File: config.mk
export PLATFORM = asap7
export DESIGN_NAME = pipelined_flit_adder_flat
export DESIGN_NICKNAME = d
export VERILOG_FILES = /design/src/rtl/pipelined_flit_adder_if.sv /design/src/rtl/pipelined_flit_adder.sv /design/src/flat_wrapper.sv
export SDC_FILE = /design/constraint.sdc
export NUM_CORES = 1
export LEC_CHECK = 0
export BUFFER_PORTS_ARGS = -buffer_cell BUFx2_ASAP7_75t_R
export CAP_MARGIN = 30
export CORE_MARGIN = 1.2
export CORE_UTILIZATION = 54
export CORNER = TC
export CTS_BUF_LIST = BUFx2_ASAP7_75t_R
export DETAILED_ROUTE_END_ITERATION = 16
export GPL_ROUTABILITY_DRIVEN = 0
export PLACE_DENSITY = 0.8
export SLEW_MARGIN = 20
export SYNTH_ARGS = -nofsm -noshare
export SYNTH_HDL_FRONTEND = slang
export SYNTH_SLANG_ARGS = --single-unit
File: constraint.sdc
# times in ps, capacitances in fF
create_clock -name clk -period 820 [get_ports clk]
set_input_delay 41 -clock clk [delete_from_list [all_inputs] [get_ports clk]]
set_output_delay 41 -clock clk [all_outputs]
set_load 1 [all_outputs]
File: src/rtl/pipelined_flit_adder_if.sv
// Flit handshake bundle for the pipelined adder: injector side (in_*) and sink side (out_*).
// The adder plugs into the slave modport; injector/sink models use master.
interface pipelined_flit_adder_if #(
    parameter int N = 18
);
    logic         in_valid;
    logic         in_ready;
    logic         in_last;
    logic [N-1:0] input1;
    logic [N-1:0] input2;
    logic         out_valid;
    logic         out_ready;
    logic         out_last;
    logic [N-1:0] sum;
    logic         cout;

    modport master (
        output in_valid, in_last, input1, input2, out_ready,
        input  in_ready, out_valid, out_last, sum, cout
    );

    modport slave (
        input  in_valid, in_last, input1, input2, out_ready,
        output in_ready, out_valid, out_last, sum, cout
    );
endinterface

File: src/rtl/pipelined_flit_adder.sv
// N-bit adder split into SEGS carry-chained pipeline segments with valid/ready flow control,
// a packet-end marker, and saturating flit/packet/output-toggle statistics.
module pipelined_flit_adder #(
    parameter int N     = 18,
    parameter int SEGS  = 3,
    parameter int CNT_W = 32
) (
    input  logic                  clk,
    input  logic                  rst,
    pipelined_flit_adder_if.slave bus,
    input  logic                  stats_clr,
    output logic [CNT_W-1:0]      flit_cnt,
    output logic [CNT_W-1:0]      pkt_cnt,
    output logic [CNT_W-1:0]      toggle_cnt
);
    localparam int SEG_W = N / SEGS;
    localparam int POP_W = $clog2(N + 1);

    logic [SEGS-1:0]        valid_q, valid_d;
    logic [SEGS-1:0]        last_q, last_d;
    logic [SEGS-1:0]        carry_q, carry_d;
    logic [SEGS-1:0][N-1:0] a_q, a_d;
    logic [SEGS-1:0][N-1:0] b_q, b_d;
    logic [SEGS-1:0][N-1:0] s_q, s_d;

    logic [N-1:0]     prev_sum_q, prev_sum_d;
    logic [CNT_W-1:0] flit_cnt_q, flit_cnt_d;
    logic [CNT_W-1:0] pkt_cnt_q, pkt_cnt_d;
    logic [CNT_W-1:0] toggle_cnt_q, toggle_cnt_d;

    logic             en;
    logic             fire;
    logic [SEG_W:0]   seg_t;
    logic [POP_W-1:0] diff_pop;

    function automatic logic [SEG_W:0] seg_add(input logic [SEG_W-1:0] x,
                                               input logic [SEG_W-1:0] y,
                                               input logic             c);
        return {1'b0, x} + {1'b0, y} + {{SEG_W{1'b0}}, c};
    endfunction

    function automatic logic [POP_W-1:0] popcount(input logic [N-1:0] x);
        logic [POP_W-1:0] p;
        p = '0;
        for (int i = 0; i < N; i++) begin
            p = p + POP_W'(x[i]);
        end
        return p;
    endfunction

    function automatic logic [CNT_W-1:0] sat_add(input logic [CNT_W-1:0] x,
                                                 input logic [CNT_W-1:0] y);
        logic [CNT_W:0] t;
        t = {1'b0, x} + {1'b0, y};
        return t[CNT_W] ? {CNT_W{1'b1}} : t[CNT_W-1:0];
    endfunction

    // Whole pipe moves in lockstep: a stalled output freezes every stage.
    always_comb begin
        en      = !valid_q[SEGS-1] || bus.out_ready;
        valid_d = valid_q;
        last_d  = last_q;
        carry_d = carry_q;
        a_d     = a_q;
        b_d     = b_q;
        s_d     = s_q;
        seg_t   = '0;
        if (en) begin
            seg_t                 = seg_add(bus.input1[SEG_W-1:0], bus.input2[SEG_W-1:0], 1'b0);
            a_d[0]                = bus.input1;
            b_d[0]                = bus.input2;
            s_d[0]                = '0;
            s_d[0][SEG_W-1:0]     = seg_t[SEG_W-1:0];
            carry_d[0]            = seg_t[SEG_W];
            valid_d[0]            = bus.in_valid;
            last_d[0]             = bus.in_valid & bus.in_last;
            for (int k = 1; k < SEGS; k++) begin
                seg_t = seg_add(a_q[k-1][k*SEG_W +: SEG_W], b_q[k-1][k*SEG_W +: SEG_W],
                                carry_q[k-1]);
                a_d[k]                    = a_q[k-1];
                b_d[k]                    = b_q[k-1];
                s_d[k]                    = s_q[k-1];
                s_d[k][k*SEG_W +: SEG_W]  = seg_t[SEG_W-1:0];
                carry_d[k]                = seg_t[SEG_W];
                valid_d[k]                = valid_q[k-1];
                last_d[k]                 = last_q[k-1];
            end
        end
    end

    // A clear wins over a coincident transfer, but the toggle reference still tracks it.
    always_comb begin
        fire         = valid_q[SEGS-1] && bus.out_ready;
        diff_pop     = popcount(s_q[SEGS-1] ^ prev_sum_q);
        prev_sum_d   = prev_sum_q;
        flit_cnt_d   = flit_cnt_q;
        pkt_cnt_d    = pkt_cnt_q;
        toggle_cnt_d = toggle_cnt_q;
        if (fire) begin
            prev_sum_d = s_q[SEGS-1];
        end
        if (stats_clr) begin
            flit_cnt_d   = '0;
            pkt_cnt_d    = '0;
            toggle_cnt_d = '0;
        end else if (fire) begin
            flit_cnt_d   = sat_add(flit_cnt_q, CNT_W'(1));
            pkt_cnt_d    = sat_add(pkt_cnt_q, CNT_W'(last_q[SEGS-1]));
            toggle_cnt_d = sat_add(toggle_cnt_q, CNT_W'(diff_pop));
        end
    end

    always_ff @(posedge clk or posedge rst) begin
        if (rst) begin
            valid_q      <= '0;
            last_q       <= '0;
            carry_q      <= '0;
            a_q          <= '0;
            b_q          <= '0;
            s_q          <= '0;
            prev_sum_q   <= '0;
            flit_cnt_q   <= '0;
            pkt_cnt_q    <= '0;
            toggle_cnt_q <= '0;
        end else begin
            valid_q      <= valid_d;
            last_q       <= last_d;
            carry_q      <= carry_d;
            a_q          <= a_d;
            b_q          <= b_d;
            s_q          <= s_d;
            prev_sum_q   <= prev_sum_d;
            flit_cnt_q   <= flit_cnt_d;
            pkt_cnt_q    <= pkt_cnt_d;
            toggle_cnt_q <= toggle_cnt_d;
        end
    end

    // Operand segments already folded into the sum are carried but never read again.
    logic unused_operand_bits;
    assign unused_operand_bits = ^{a_q, b_q};

    assign bus.in_ready  = en;
    assign bus.out_valid = valid_q[SEGS-1];
    assign bus.out_last  = last_q[SEGS-1];
    assign bus.sum       = s_q[SEGS-1];
    assign bus.cout      = carry_q[SEGS-1];
    assign flit_cnt      = flit_cnt_q;
    assign pkt_cnt       = pkt_cnt_q;
    assign toggle_cnt    = toggle_cnt_q;
endmodule

File: src/flat_wrapper.sv
// flat-port wrapper written by rule: the top's interface ports become plain ports
module pipelined_flit_adder_flat 
#(
    parameter int N     = 18,
    parameter int SEGS  = 3,
    parameter int CNT_W = 32
)
  (clk, rst, stats_clr, flit_cnt, pkt_cnt, toggle_cnt, bus_in_valid, bus_in_last, bus_input1, bus_input2, bus_out_ready, bus_in_ready, bus_out_valid, bus_out_last, bus_sum, bus_cout);
  pipelined_flit_adder_if #(.N(N)) bus_i ();
  input  logic clk;
  input  logic rst;
  input  logic stats_clr;
  output logic [CNT_W-1:0] flit_cnt;
  output logic [CNT_W-1:0] pkt_cnt;
  output logic [CNT_W-1:0] toggle_cnt;
  input wire logic [$bits(bus_i.in_valid)-1:0] bus_in_valid;
  input wire logic [$bits(bus_i.in_last)-1:0] bus_in_last;
  input wire logic [$bits(bus_i.input1)-1:0] bus_input1;
  input wire logic [$bits(bus_i.input2)-1:0] bus_input2;
  input wire logic [$bits(bus_i.out_ready)-1:0] bus_out_ready;
  output wire logic [$bits(bus_i.in_ready)-1:0] bus_in_ready;
  output wire logic [$bits(bus_i.out_valid)-1:0] bus_out_valid;
  output wire logic [$bits(bus_i.out_last)-1:0] bus_out_last;
  output wire logic [$bits(bus_i.sum)-1:0] bus_sum;
  output wire logic [$bits(bus_i.cout)-1:0] bus_cout;
  assign bus_i.in_valid = bus_in_valid;
  assign bus_i.in_last = bus_in_last;
  assign bus_i.input1 = bus_input1;
  assign bus_i.input2 = bus_input2;
  assign bus_i.out_ready = bus_out_ready;
  assign bus_in_ready = bus_i.in_ready;
  assign bus_out_valid = bus_i.out_valid;
  assign bus_out_last = bus_i.out_last;
  assign bus_sum = bus_i.sum;
  assign bus_cout = bus_i.cout;
  pipelined_flit_adder #(.N(N), .SEGS(SEGS), .CNT_W(CNT_W)) u_core (.clk(clk), .rst(rst), .bus(bus_i), .stats_clr(stats_clr), .flit_cnt(flit_cnt), .pkt_cnt(pkt_cnt), .toggle_cnt(toggle_cnt));
endmodule
==> results.txt, run 1 <==
In this run the remaining antenna-violating nets after routing total 0. The clock transition at the register clock pins on the worst setup and hold paths after CTS is 54 ps. The critical path is of the flip-flop to flip-flop type. The TritonCTS buffer count is 17. The depth of the CTS H-tree is 4. The worst reg-to-reg setup slack came out at -43 ps. The final hold violation count is 0. The core area came out at 285.7 sq um. The required time of the critical path is 893 ps.

The delay of the slowest cell on the worst path is 73 ps. The number of standard cells after synthesis is roughly 1100. The worst-case setup margin in the final layout came out at -42.56 ps.

The final reports fail on negative setup slack. The initial standard-cell utilization of the core is 0.5536. Entering global routing, the biggest net connects 114 pins. The data arrival time at the worst-slack endpoint is 936 ps. The total iterations of the first detailed-routing run is 4.

From left edge to right edge, the die measures roughly 20 um. The synthesized netlist occupies a cell area of 158.1 sq um. The proportion of netlist area held by the largest area contributor came out at 0.4675. After detailed routing, the average wire length per cell comes to 1.988 um. The leftover overflow at the end of global routing is 0. TritonCTS built the clock tree.

The number of placed I/O pins is 160. The post-route cell area came out at 194.3 sq um. The sequential element share of the synthesized area is 0.4675. The vias after detailed routing is 12050. The cell depth of the worst hold path is 5.

The most used flip-flop cell after synthesis is DFFASRHQNx1_ASAP7_75t_R. The all-layer global routing usage is 0.1056. In the routed layout, each cell is associated on average with a via count of a little under 7. For the pin with the worst max-slew slack, the measured transition is 249.7 ps. The number of rows in the core area is just over 60. The kind of path behind the tightest hold check is input pin to flip-flop. For this run, the number of Yosys warnings is 1. Counting stages on the worst path, the most repeated cell is FAx1_ASAP7_75t_R. Of the cells placed in the final design, the portion with a size suffix greater than 1 is 0.3538. The sum of routed wire length over all layers came out at between 3 and 4 mm.

The via count of the first global-routing pass came out at between 10000 and 15000. The run finished, with violations left. By count the netlist is led by INVx1_ASAP7_75t_R (218), DFFASRHQNx1_ASAP7_75t_R (195), NAND2x1_ASAP7_75t_R (75), OR3x1_ASAP7_75t_R (68), BUFx2_ASAP7_75t_R (67).

The initial detailed-routing violation count came out at 373. The clock reaches the later pin of the worst-skew pair after about 95 ps. The setup skew after layout is 10.61 ps. Of all cell types, the one taking the most synthesized area is DFFASRHQNx1_ASAP7_75t_R. The worst pin sits at a relative slew slack of 0.2197.

The maximum fanout along the worst path came out at 7. The share of synthesized registers carrying an async set or reset is 1.000. Sorting the synthesized cells by area gives the leading types as DFFASRHQNx1_ASAP7_75t_R (47%), INVx1_ASAP7_75t_R (6.0%), NAND2x1_ASAP7_75t_R (4.1%).

In the finished design, the share of the clock period the worst path needs comes to 1.052. The worst setup path is launched from a flip-flop. In this run the mean area of a mapped cell was 0.1411 sq um. The post-DP HPWL is 2.143 mm.

The path depth of the worst reg2reg path is 23. Setup repair after global routing could not meet its margin everywhere. The worst setup path is captured at a flip-flop.

The detailed router put a total of 1.134 mm of wire on M2. The number of buffer cells added on primary ports came out at about 160. From synthesis to final layout, the design area changed by 22.87%. The final net count is 1670. The filler cells instantiated in the layout total 1323. The floorplan step defined a die boundary enclosing around 380 sq um. After detailed placement, the total cell area comes to 180.2 sq um.

Once layout is complete, the utilization of the core stands at 0.6802. In this run, synthesis produced a sequential element count of between 150 and 200. 0 antenna diodes ended up in the layout. The M4 routed wirelength came out at 436 um.

The clock drives approximately 200 sinks. The routed wire length on M3 is 1.792 mm. The DRC violations left came out at 0.

The critical path goes through XOR2x2 -> XOR2x2 -> FAx1 -> INVx1 -> FAx1 -> INVx1 -> FAx1 -> INVx1 -> FAx1 -> INVx1 -> FAx1 -> FAx1 -> XNOR2x2 -> XNOR2x2 -> XNOR2x2 -> FAx1 -> INVx1 -> AND3x1 -> OR3x2 -> BUFx3 -> AOI21x1 -> OR5x1 -> OA211x2. In this run the critical register-to-register path is captured at u_core.toggle_cnt[27]. The count of cell types in the netlist came out at 33. The maximum achievable frequency came out at 1159 MHz.

The number of maximum-capacitance violations is 0. The first-pass GRT wire length is around 5.4 mm. The startpoint identified for the worst hold timing path is bus_input1[14]. The slowest stage of the critical path is the DFFASRHQNx1_ASAP7_75t_R cell. The smallest clock period supported by the final layout is computed as 862.6 ps. The path with the worst hold slack has its endpoint at u_core.a_q[14]. The vertical die dimension is 19.51 um. The number of pins exceeding their max-slew limit in the final report is 0. The start of the worst register-to-register path is u_core.bus.sum[0].

Yosys instantiated no cell more often than INVx1_ASAP7_75t_R. The final number of setup-violating endpoints is 32. In this run the deepest clock path goes through 2 buffers. Clock tree synthesis selected as its root buffer the cell BUFx2_ASAP7_75t_R.
[kinds of logic after synthesis]
kind of cell / after synthesis / share of synthesized area
other: 1 / 0.0002766
and+or+nand+nor: 341 / 0.1986
buffers and inverters: 286 / 0.09211
adders and majority gates: 33 / 0.04121
AOI/OAI and AO/OA: 236 / 0.1709
xor gates and xnor gates: 29 / 0.02941
DFF: 195 / 0.4675
[cell usage in the layout (no fill, tap or decap), drive strengths merged, types with 2 or more instances in the layout]
cell type  count
MAJ            3
AOI211        13
BUF          351
XNOR2          8
CKINVDC        2
OA211         37
OR3           68
AO32           4
NAND2         76
OR5           21
AND4           7
DFFASRHQN    195
OA21          63
OAI21         16
AND5           4
AO221         16
XOR2          21
AOI21         26
OR2           23
TIEHI        195
INV          228
OR4           37
FA            30
AND2          39
AO21          54
AND3          38
NOR2          26
AOI221         6
[through the flow]
| step | hold slack (ps) | setup WS [ps] | std cells | setup TNS (ps) |
|---|---|---|---|---|
| floorplan | 48.90 | -73.73 | 1315 | -1591 |
| global placement | 54.27 | -11.95 | 1565 | -85.06 |
| detailed placement | 56.19 | -34.52 | 1565 | -660.2 |
| CTS | 0.8295 | -37.67 | 1716 | -971.8 |
| global route | -0.5832 | -77.08 | 1735 | -2169 |
| finish | 8.776 | -42.56 | 1735 | -999.2 |
[critical path: cells and delay by family, from the launching register on]
kind	cells	cell delay (ps)
AO/OA/AOI/OAI	2	56
XOR/XNOR	5	182
buffers and inverters	6	124
AND/OR/NAND/NOR	3	100
adder cells (fa/ha/maj)	7	303
flip-flops	1	73
[sequential cells by signal, summed over array words and instances, names as in the netlist]
name,flops
u_core.carry_q,3
u_core.s_q,18
u_core.last_q,3
u_core.flit_cnt,32
u_core.bus.sum,18
u_core.a_q,18
u_core.prev_sum_q,18
u_core.pkt_cnt,32
u_core.b_q,18
u_core.valid_q,3
u_core.toggle_cnt,32
[area by class of cell]
cell class	count	area, sq um	share of cell area
Clock buffer	20	1.458	0.007504
Tap cell	124	3.616	0.01861
Sequential cell	195	73.92	0.3805
Timing Repair Buffer	331	25.41	0.1308
Clock inverter	12	1.662	0.008555
Multi-Input combinational cell	640	70.06	0.3606
Tie cell	195	8.529	0.04390
Inverter	218	9.637	0.04960
[layer usage]
metal	GRT usage	share of wire	up-vias
M3	0.2200	0.52	950
M7	0	0	-
M4	0.03307	0.13	89
M6	0	0	0
M5	0.02402	0.025	2
M2	0.2399	0.33	6606
M1	-	-	4404
[worst max-delay path by stage]
stage | from | end | cells past startpoint
4_1_cts | u_core.bus.sum[0] | u_core.toggle_cnt[23] | 23
3_3_place_gp | u_core.bus.sum[0] | u_core.toggle_cnt[23] | 23
5_1_grt | u_core.bus.sum[1] | u_core.toggle_cnt[23] | 23
6_report | u_core.bus.sum[0] | u_core.toggle_cnt[27] | 23
2_1_floorplan | u_core.prev_sum_q[0] | u_core.toggle_cnt[15] | 24
3_5_place_dp | u_core.bus.sum[0] | u_core.toggle_cnt[23] | 23
[repair_timing]
action	CTS	global route
endpoints found under the setup margin	32	32
resized for setup	7	2
setup buffers	8	2
endpoints found under the hold margin	116	49
hold buffers	108	16
pin swaps	22	15
gates cloned	3	0
Power of run 1 is not shown: default switching activity piles up to over one toggle a cycle in this logic, so the estimate is an artifact.
==> inputs of run 2 (changes only) <==
--- a/config.mk
+++ b/config.mk
@@ -13,7 +13,7 @@
 export CTS_BUF_LIST = BUFx2_ASAP7_75t_R
 export DETAILED_ROUTE_END_ITERATION = 16
 export GPL_ROUTABILITY_DRIVEN = 0
-export PLACE_DENSITY = 0.8
+export PLACE_DENSITY = 0.87
 export SLEW_MARGIN = 20
 export SYNTH_ARGS = -nofsm -noshare
 export SYNTH_HDL_FRONTEND = slang
==> run 2 against run 1 <==
  * The run still ends with negative setup slack unresolved
  * Clock skew decreased by 0.61 ps
  * Sequential cell count did not move
  * Register-to-register slack hardly changed
  * Fmax about the same
  * First-iteration DRC count is 5.9% higher
  * Critical path depth grew 1
  * Die area did not move
  * Worst hold slack got worse by 0.21 ps
  * Critical path type unchanged
  * Critical endpoint is now u_core.toggle_cnt[28]
  * Largest cell class unchanged
==> results.txt, run 2 (synthesis gave the netlist of run 1 again) <==
The area taken by flip-flops and latches came to 73.92 sq um (unchanged). The number of placed I/O pins came to 160 (unchanged). The maximum fanout along the worst path is 8 (+1). The kind of cell with the highest combined delay along the critical path is adder cells. The leftover overflow at the end of global routing came out at 0 (unchanged). The number of pins exceeding their max-slew limit in the final report is 0 (unchanged). The DRC violations left is 0 (unchanged).

The number of maximum-capacitance violations came out at 0 (unchanged). The vias after detailed routing is 12460 (+3.4%). The utilization of the core after routing was 0.6810 (+0.0008670). The first-pass GRT wire length is 5.625 mm (+4.3%). The minimum clock period after layout is 862.5 ps (-0.06020 ps). The initial standard-cell utilization of the core is 0.5536 (unchanged).

The routed wire length per instance came to 2.091 um (+5.2%). The number of sinks handled by clock tree synthesis came to 195 (unchanged). The clock transition at the register clock pins on the worst setup and hold paths after CTS came to 55 ps (+2 ps). The setup skew after layout is 10.00 ps (-0.6056 ps).

The die outline width came out at 19.51 um (unchanged). The number of nets with antenna violations after routing came out at 0 (unchanged). The initial detailed-routing violation count is 395 (+5.9%). The flow ran to the end, but the final reports show violations. The insertion delay of the later-clocked pin in the worst-skew pair came out at 94 ps (about the same). The depth of the CTS H-tree is 4 (unchanged). The top cell types in the final layout, fill and taps aside, are BUFx2_ASAP7_75t_R (300), INVx1_ASAP7_75t_R (215), DFFASRHQNx1_ASAP7_75t_R (195), TIEHIx1_ASAP7_75t_R (195), NAND2x1_ASAP7_75t_R (74). The TritonCTS buffer count came out at 17 (unchanged). Among all stages on the critical path, the largest delay is contributed by DFFASRHQNx1_ASAP7_75t_R. The pin count of the biggest net entering global routing came out at 100 (-12%).

The all-layer global routing usage is 0.1110 (+0.005351). The number of buffer cells added on primary ports is 159 (unchanged). TritonCTS built the clock tree.

The number of rows in the core area came out at 62 (unchanged). The post-DP HPWL is 2.243 mm (+4.7%). Compared with the post-synthesis result, the final layout area differs by 23.02%. The final hold violation count is 0 (unchanged).

The delay of the slowest cell on the worst path was 74 ps (about the same). The area of the die came out at 380.7 sq um (unchanged). The vertical die dimension is 19.51 um (unchanged). The count of buffer and inverter cells on the critical path is 7 (+1).

The final reports fail on negative setup slack. The post-route cell area was 194.5 sq um (+0.13%). STA classifies the critical path endpoint as a flip-flop.

The number of filler instances in the final layout came out at 1305 (-1.4%). The critical path goes through XOR2x2 -> XOR2x2 -> FAx1 -> INVx1 -> FAx1 -> INVx1 -> FAx1 -> INVx1 -> FAx1 -> INVx1 -> FAx1 -> FAx1 -> XNOR2x2 -> XNOR2x2 -> XNOR2x2 -> FAx1 -> INVx1 -> AND3x1 -> OR3x2 -> BUFx6f -> AO21x1 -> BUFx6f -> NAND3x1 -> OA211x2. The cell area after placement came out at 180.2 sq um (unchanged). The worst setup path is of the flip-flop to flip-flop kind. Counting stages on the worst path, the most repeated cell is FAx1_ASAP7_75t_R. The data arrival time at the worst-slack endpoint came to 936 ps (about the same).

The most common cell after layout, fill and taps aside is BUFx2_ASAP7_75t_R. The pin slew with the least headroom to its limit is 214.8 ps (-34.91 ps). The maximum buffer depth of the clock tree came out at 2 (unchanged). The area used by multi-input combinational logic came to 69.97 sq um (-0.12%). The maximum achievable frequency is 1159 MHz (about the same). The final net count came to 1671 (+0.060%). The via count of the first global-routing pass came out at 11170 (+1.8%). The worst setup path is launched from a flip-flop. The total iterations of the first detailed-routing run was 4 (unchanged). The via count normalized by instance count is 7.176 (+3.3%). The count of antenna diodes in the layout is 0 (unchanged). The worst relative slew slack came out at 0.3288 (+0.1091). The required time of the critical path is 894 ps (about the same). The period utilization was 1.052 (about the same).

The worst-case setup margin in the final layout is -42.50 ps (+0.06020 ps). The kind of path behind the tightest hold check is input pin to flip-flop. The core area came out at 285.7 sq um (unchanged). The sum of routed wire length over all layers came to 3.630 mm (+5.2%). Setup repair after global routing could not meet its margin everywhere.

The fraction of final layout cells with drive strength greater than 1 was 0.3524 (-0.001460). CTS placed an instance of BUFx2_ASAP7_75t_R at the clock tree root. The final number of setup-violating endpoints is 32 (unchanged).
-- run 2: layout make-up --
| type | count | share of cell area |
|---|---|---|
| clock buffer | 17 | 0.006370 |
| clock inverter | 15 | 0.008844 |
| inverter | 218 | 0.04954 |
| multi-input combinational | 640 | 0.3597 |
| sequential | 195 | 0.3800 |
| tap | 124 | 0.01859 |
| tie | 195 | 0.04384 |
| timing repair buffer | 332 | 0.1332 |
-- run 2: worst register-to-register path: cells and delay by family (launching register included) --
kind / cells / stage delay (ps)
compound gates: 2 / 53
buf+inv: 7 / 144
flops: 1 / 74
fa+ha+maj: 7 / 309
xor+xnor: 5 / 183
simple gates: 3 / 79
-- run 2: worst paths after layout --
check                                         to  depth (start not counted)               from  slack, ps
min in group asynchronous         u_core.a_q[16]                          7                rst         26
max in group asynchronous   u_core.toggle_cnt[8]                          9                rst        609
min                               u_core.b_q[14]                          5     bus_input2[14]          9
max reg2reg                u_core.toggle_cnt[28]                         24  u_core.bus.sum[1]        -43
max                        u_core.toggle_cnt[28]                         24  u_core.bus.sum[1]        -43
min reg2reg                       u_core.s_q[19]                          1      u_core.s_q[1]         50
-- run 2: timing repair --
| action | in CTS | in global routing |
|---|---|---|
| endpoints found under the hold margin | 84 | 64 |
| gates resized for setup | 8 | 1 |
| setup endpoints to repair | 32 | 32 |
| setup buffers | 5 | 6 |
| hold buffers | 106 | 18 |
| pin swaps | 26 | 17 |
| gates cloned | 2 | 0 |
-- run 2: routing by layer --
layer	global-route usage	routed length [um]	vias to the layer above
M7	0	0	-
M6	0	0	0
M5	0.02097	71	0
M4	0.03317	512	95
M3	0.2326	1905	1118
M2	0.2560	1140	6840
M1	-	-	4405
-- run 2: stage by stage --
stage	TNS [ps]	hold slack, ps	std cells	setup WS (ps)
final	-1159	8.568	1736	-42.50
after global routing	-2524	0.4237	1736	-85.85
after CTS	-1283	0.2893	1710	-46.25
after detailed placement	-877.0	55.39	1565	-40.43
after global placement	-88.53	53.76	1565	-11.76
after floorplan	-1591	48.90	1315	-73.73
Power of run 2 is left out for the same reason.
==> inputs of run 3 (changes only) <==
--- a/config.mk
+++ b/config.mk
@@ -5,10 +5,11 @@
 export SDC_FILE = /design/constraint.sdc
 export NUM_CORES = 1
 export LEC_CHECK = 0
+export ABC_AREA = 1
 export BUFFER_PORTS_ARGS = -buffer_cell BUFx2_ASAP7_75t_R
 export CAP_MARGIN = 30
 export CORE_MARGIN = 1.2
-export CORE_UTILIZATION = 54
+export CORE_UTILIZATION = 55
 export CORNER = TC
 export CTS_BUF_LIST = BUFx2_ASAP7_75t_R
 export DETAILED_ROUTE_END_ITERATION = 16
==> run 3 against run 2 <==
  * The flow still finishes with violations (negative setup slack)
  * Sequential cell count unchanged
  * Die area is 5.9% higher
  * First-iteration DRC count down 8.1%
==> results.txt, run 3 <==
Setup repair after global routing could not meet its margin everywhere. The aggregate negative setup slack came out at -64.15 ps (+1095 ps). The area used by multi-input combinational logic is 83.44 sq um (+19%). The number of synthesized register bits is 195 (unchanged). The worst reg-to-reg setup slack is -9 ps (+33 ps).

The insertion delay of the later-clocked pin in the worst-skew pair was 101 ps (+7 ps). The area growth from synthesis to layout is 21.83%. The via count normalized by instance count is 6.988 (-2.6%). The fraction of the mapped netlist area in adder cells is 0.03716 (-0.004054). The area of the die came out at 403.0 sq um (+5.9%). The maximum achievable frequency came out at 1206 MHz (+4.0%). The final net count is 1783 (+6.7%). The kind of start point of the critical path is a flip-flop. The proportion of netlist area held by the largest area contributor came out at 0.4301 (-0.03732). The number of rows in the core area is 64 (+3.2%). The cell at the root of the clock tree is BUFx2_ASAP7_75t_R.

The pin count of the biggest net entering global routing is 141 (+41%). The most common cell after layout, fill and taps aside is BUFx2_ASAP7_75t_R. The core area is 304.2 sq um (+6.5%). The sum of routed wire length over all layers came to 3.896 mm (+7.3%). The first-pass GRT wire length is 6.148 mm (+9.3%). The clock transition at the register clock pins on the worst setup and hold paths after CTS was 65 ps (+10 ps). The via count of the first global-routing pass is 11790 (+5.6%). Ranked by instance count, the synthesized netlist is headed by INVx1_ASAP7_75t_R (206), DFFASRHQNx1_ASAP7_75t_R (195), AO21x1_ASAP7_75t_R (158), NOR2x1_ASAP7_75t_R (114), NAND2x1_ASAP7_75t_R (81). The number of sinks handled by clock tree synthesis came out at 195 (unchanged). The checks that failed: negative setup slack. The synthesized-area fraction occupied by and/or/nand/nor cells is 0.1876 (-0.01102). In the layout the commonest cells are BUFx2_ASAP7_75t_R (314), INVx1_ASAP7_75t_R (200), DFFASRHQNx1_ASAP7_75t_R (195), TIEHIx1_ASAP7_75t_R (195), AO21x1_ASAP7_75t_R (158).

The area fraction in compound gates after synthesis came out at 0.2144 (+0.04345). The die outline width is 20.08 um (+2.9%). The worst setup path is of the flip-flop to flip-flop kind. The number of buffer cells added on primary ports was 159 (unchanged). The main combinational cell family by area after synthesis is compound AO/OA/AOI/OAI gates.

The worst min-delay path startpoint is bus_input1[5]. The fraction of final layout cells with drive strength greater than 1 came out at 0.2923 (-0.06001). The period utilization was 1.011 (-0.04075). The area taken by flip-flops and latches is 73.92 sq um (unchanged). The maximum buffer depth of the clock tree is 2 (unchanged). The count of antenna diodes in the layout is 0 (unchanged). The synthesis warning total came out at 1 (unchanged). The path depth of the worst reg2reg path was 22 (-8.3%).

The final hold violation count came out at 0 (unchanged). The worst relative slew slack came to 0.3454 (+0.01665). The total iterations of the first detailed-routing run came out at 4 (unchanged). The number of filler instances in the final layout is 1325 (+1.5%). The post-route cell area is 209.4 sq um (+7.6%). The endpoint of the worst hold-timing path is u_core.carry_q[0]. The post-DP HPWL is 2.447 mm (+9.1%). The number of standard cells after synthesis was 1238 (+10%). TritonCTS built the clock tree. The routed wire length per instance came out at 2.104 um (+0.61%). The TritonCTS buffer count came out at 17 (unchanged).

The setup skew after layout is 14.31 ps (+4.308 ps). In this run the critical register-to-register path is launched from u_core.bus.sum[1]. The cell depth of the worst hold path is 5 (unchanged).

The vias after detailed routing is 12940 (+3.9%). The min-delay analysis places its worst path in the category input pin to flip-flop. The leading register cell type out of synthesis is DFFASRHQNx1_ASAP7_75t_R. The share of synthesized registers carrying an async set or reset is 1.000 (unchanged). The cell area after placement is 191.5 sq um (+6.3%). The most frequently used cell type in the post-synthesis netlist is INVx1_ASAP7_75t_R. The maximum fanout along the worst path came out at 6 (-2).

The initial detailed-routing violation count came out at 363 (-8.1%). The required time of the critical path came out at 896 ps (+2 ps). By area the synthesized netlist is led by DFFASRHQNx1_ASAP7_75t_R (43%), AO21x1_ASAP7_75t_R (8.0%), NOR2x1_ASAP7_75t_R (5.8%).

The data arrival time at the worst-slack endpoint is 905 ps (-31 ps). In this run the critical register-to-register path is captured at u_core.toggle_cnt[21]. The pin slew with the least headroom to its limit came to 209.5 ps (-5.328 ps).

The number of pins exceeding their max-slew limit in the final report is 0 (unchanged). The flow ran to the end, but the final reports show violations. The final number of setup-violating endpoints came out at 13 (-59%). The vertical die dimension is 20.08 um (+2.9%).

The worst-case setup margin in the final layout came out at -9.087 ps (+33.42 ps). The worst hold slack after final layout is 12.20 ps (+3.637 ps). The number of placed I/O pins was 160 (unchanged). The number of maximum-capacitance violations is 0 (unchanged). The initial standard-cell utilization of the core came out at 0.5649 (+0.01135).

The xor/xnor share of the synthesized area is 0.04047 (+0.01106). The area of the mapped netlist was 171.9 sq um (+8.7%). The depth of the CTS H-tree is 4 (unchanged).

The mean instance size in the synthesized netlist is 0.1388 sq um (-1.6%). The leftover overflow at the end of global routing is 0 (unchanged). The count of cell types in the netlist came out at 38 (+15%). The all-layer global routing usage was 0.1161 (+0.005186). The minimum clock period after layout is 829.1 ps (-33.42 ps). The synthesized design spends more area on one cell type than any other, namely DFFASRHQNx1_ASAP7_75t_R. STA classifies the critical path endpoint as a flip-flop. The DRC violations left came out at 0 (unchanged).

The sequential element share of the synthesized area came to 0.4301 (-0.03732). The number of nets with antenna violations after routing is 0 (unchanged).
==> run 3: cell count changes in the layout (fill, tap and decap cells not counted), sizes merged, moves of 18 or more <==
cell	before	now
OR2	23	5
NOR2	26	122
OA21	63	16
OAI22	0	27
OR5	21	1
OA211	37	1
OR4	37	2
OR3	68	9
XOR2	21	40
AO22	0	41
AO21	54	158
OAI21	16	51
==> run 3: through the flow <==
step           worst slack (ps)  std cells    util
2_1_floorplan            0.9281       1432       -
3_3_place_gp             -9.915       1663  0.6296
3_5_place_dp             -37.65       1663  0.6296
4_1_cts                  -23.14       1842  0.6826
5_1_grt                  -43.39       1852  0.6883
6_report                 -9.087       1852  0.6883
==> run 3: how the worst max path moves through the flow <==
| stage | start | slack [ps] | endpoint |
|---|---|---|---|
| floorplan | u_core.prev_sum_q[1] | 0.9 | u_core.toggle_cnt[10] |
| global placement | u_core.prev_sum_q[1] | -10 | u_core.toggle_cnt[14] |
| detailed placement | u_core.prev_sum_q[1] | -38 | u_core.toggle_cnt[10] |
| CTS | u_core.prev_sum_q[1] | -23 | u_core.toggle_cnt[19] |
| global route | u_core.prev_sum_q[1] | -43 | u_core.toggle_cnt[21] |
| finish | u_core.bus.sum[1] | -9 | u_core.toggle_cnt[21] |
==> run 3: critical path, cell delays in order, from the launching register on <==
cell and delay, ps:
DFFASRHQNx1_ASAP7_75t_R 76, XOR2x2_ASAP7_75t_R 42, XOR2x2_ASAP7_75t_R 29, FAx1_ASAP7_75t_R 52, INVx1_ASAP7_75t_R 20, FAx1_ASAP7_75t_R 41
INVx1_ASAP7_75t_R 20, FAx1_ASAP7_75t_R 54, INVx1_ASAP7_75t_R 20, FAx1_ASAP7_75t_R 57, INVx1_ASAP7_75t_R 18, FAx1_ASAP7_75t_R 36
FAx1_ASAP7_75t_R 75, FAx1_ASAP7_75t_R 53, FAx1_ASAP7_75t_R 36, BUFx3_ASAP7_75t_R 29, NAND3x1_ASAP7_75t_R 16, OAI21x1_ASAP7_75t_R 19
BUFx6f_ASAP7_75t_R 28, NAND3x2_ASAP7_75t_R 22, XOR2x1_ASAP7_75t_R 29, NOR2x2_ASAP7_75t_R 14, OAI21x1_ASAP7_75t_R 14
==> run 3: layer usage <==
| layer | GRT usage | routed length [um] |
|---|---|---|
| M7 | 0 | 0 |
| M6 | 0 | 0 |
| M5 | 0.02060 | 78 |
| M4 | 0.03853 | 504 |
| M3 | 0.2528 | 2104 |
| M2 | 0.2525 | 1208 |
==> run 3: area by class of cell <==
type | instances | share of cell area
multi-input cells | 754 | 0.3985
flip-flops and latches | 195 | 0.3531
repair buffers | 332 | 0.1231
inverters | 216 | 0.04638
tie cells | 195 | 0.04074
well taps | 128 | 0.01783
clock inverters | 15 | 0.01448
clock buffers | 17 | 0.005919
==> run 3: cell families (layout without fill, tap and decap cells) <==
family | Yosys count | after routing
buffers and inverters | 288 | 580
and+or+nand+nor | 334 | 334
AOI/OAI and AO/OA | 345 | 345
DFF | 195 | 195
other | 1 | 195
adders and majority gates | 32 | 32
xor gates and xnor gates | 43 | 43
==> run 3: what timing repair did <==
action	4_1_cts	5_1_grt
hold buffers	132	5
cloned	2	0
setup endpoints to repair	32	32
hold endpoints to repair	98	5
setup buffers	13	3
pin swaps	18	18
gates resized for setup	13	6
Power of run 3 is left out for the same reason.
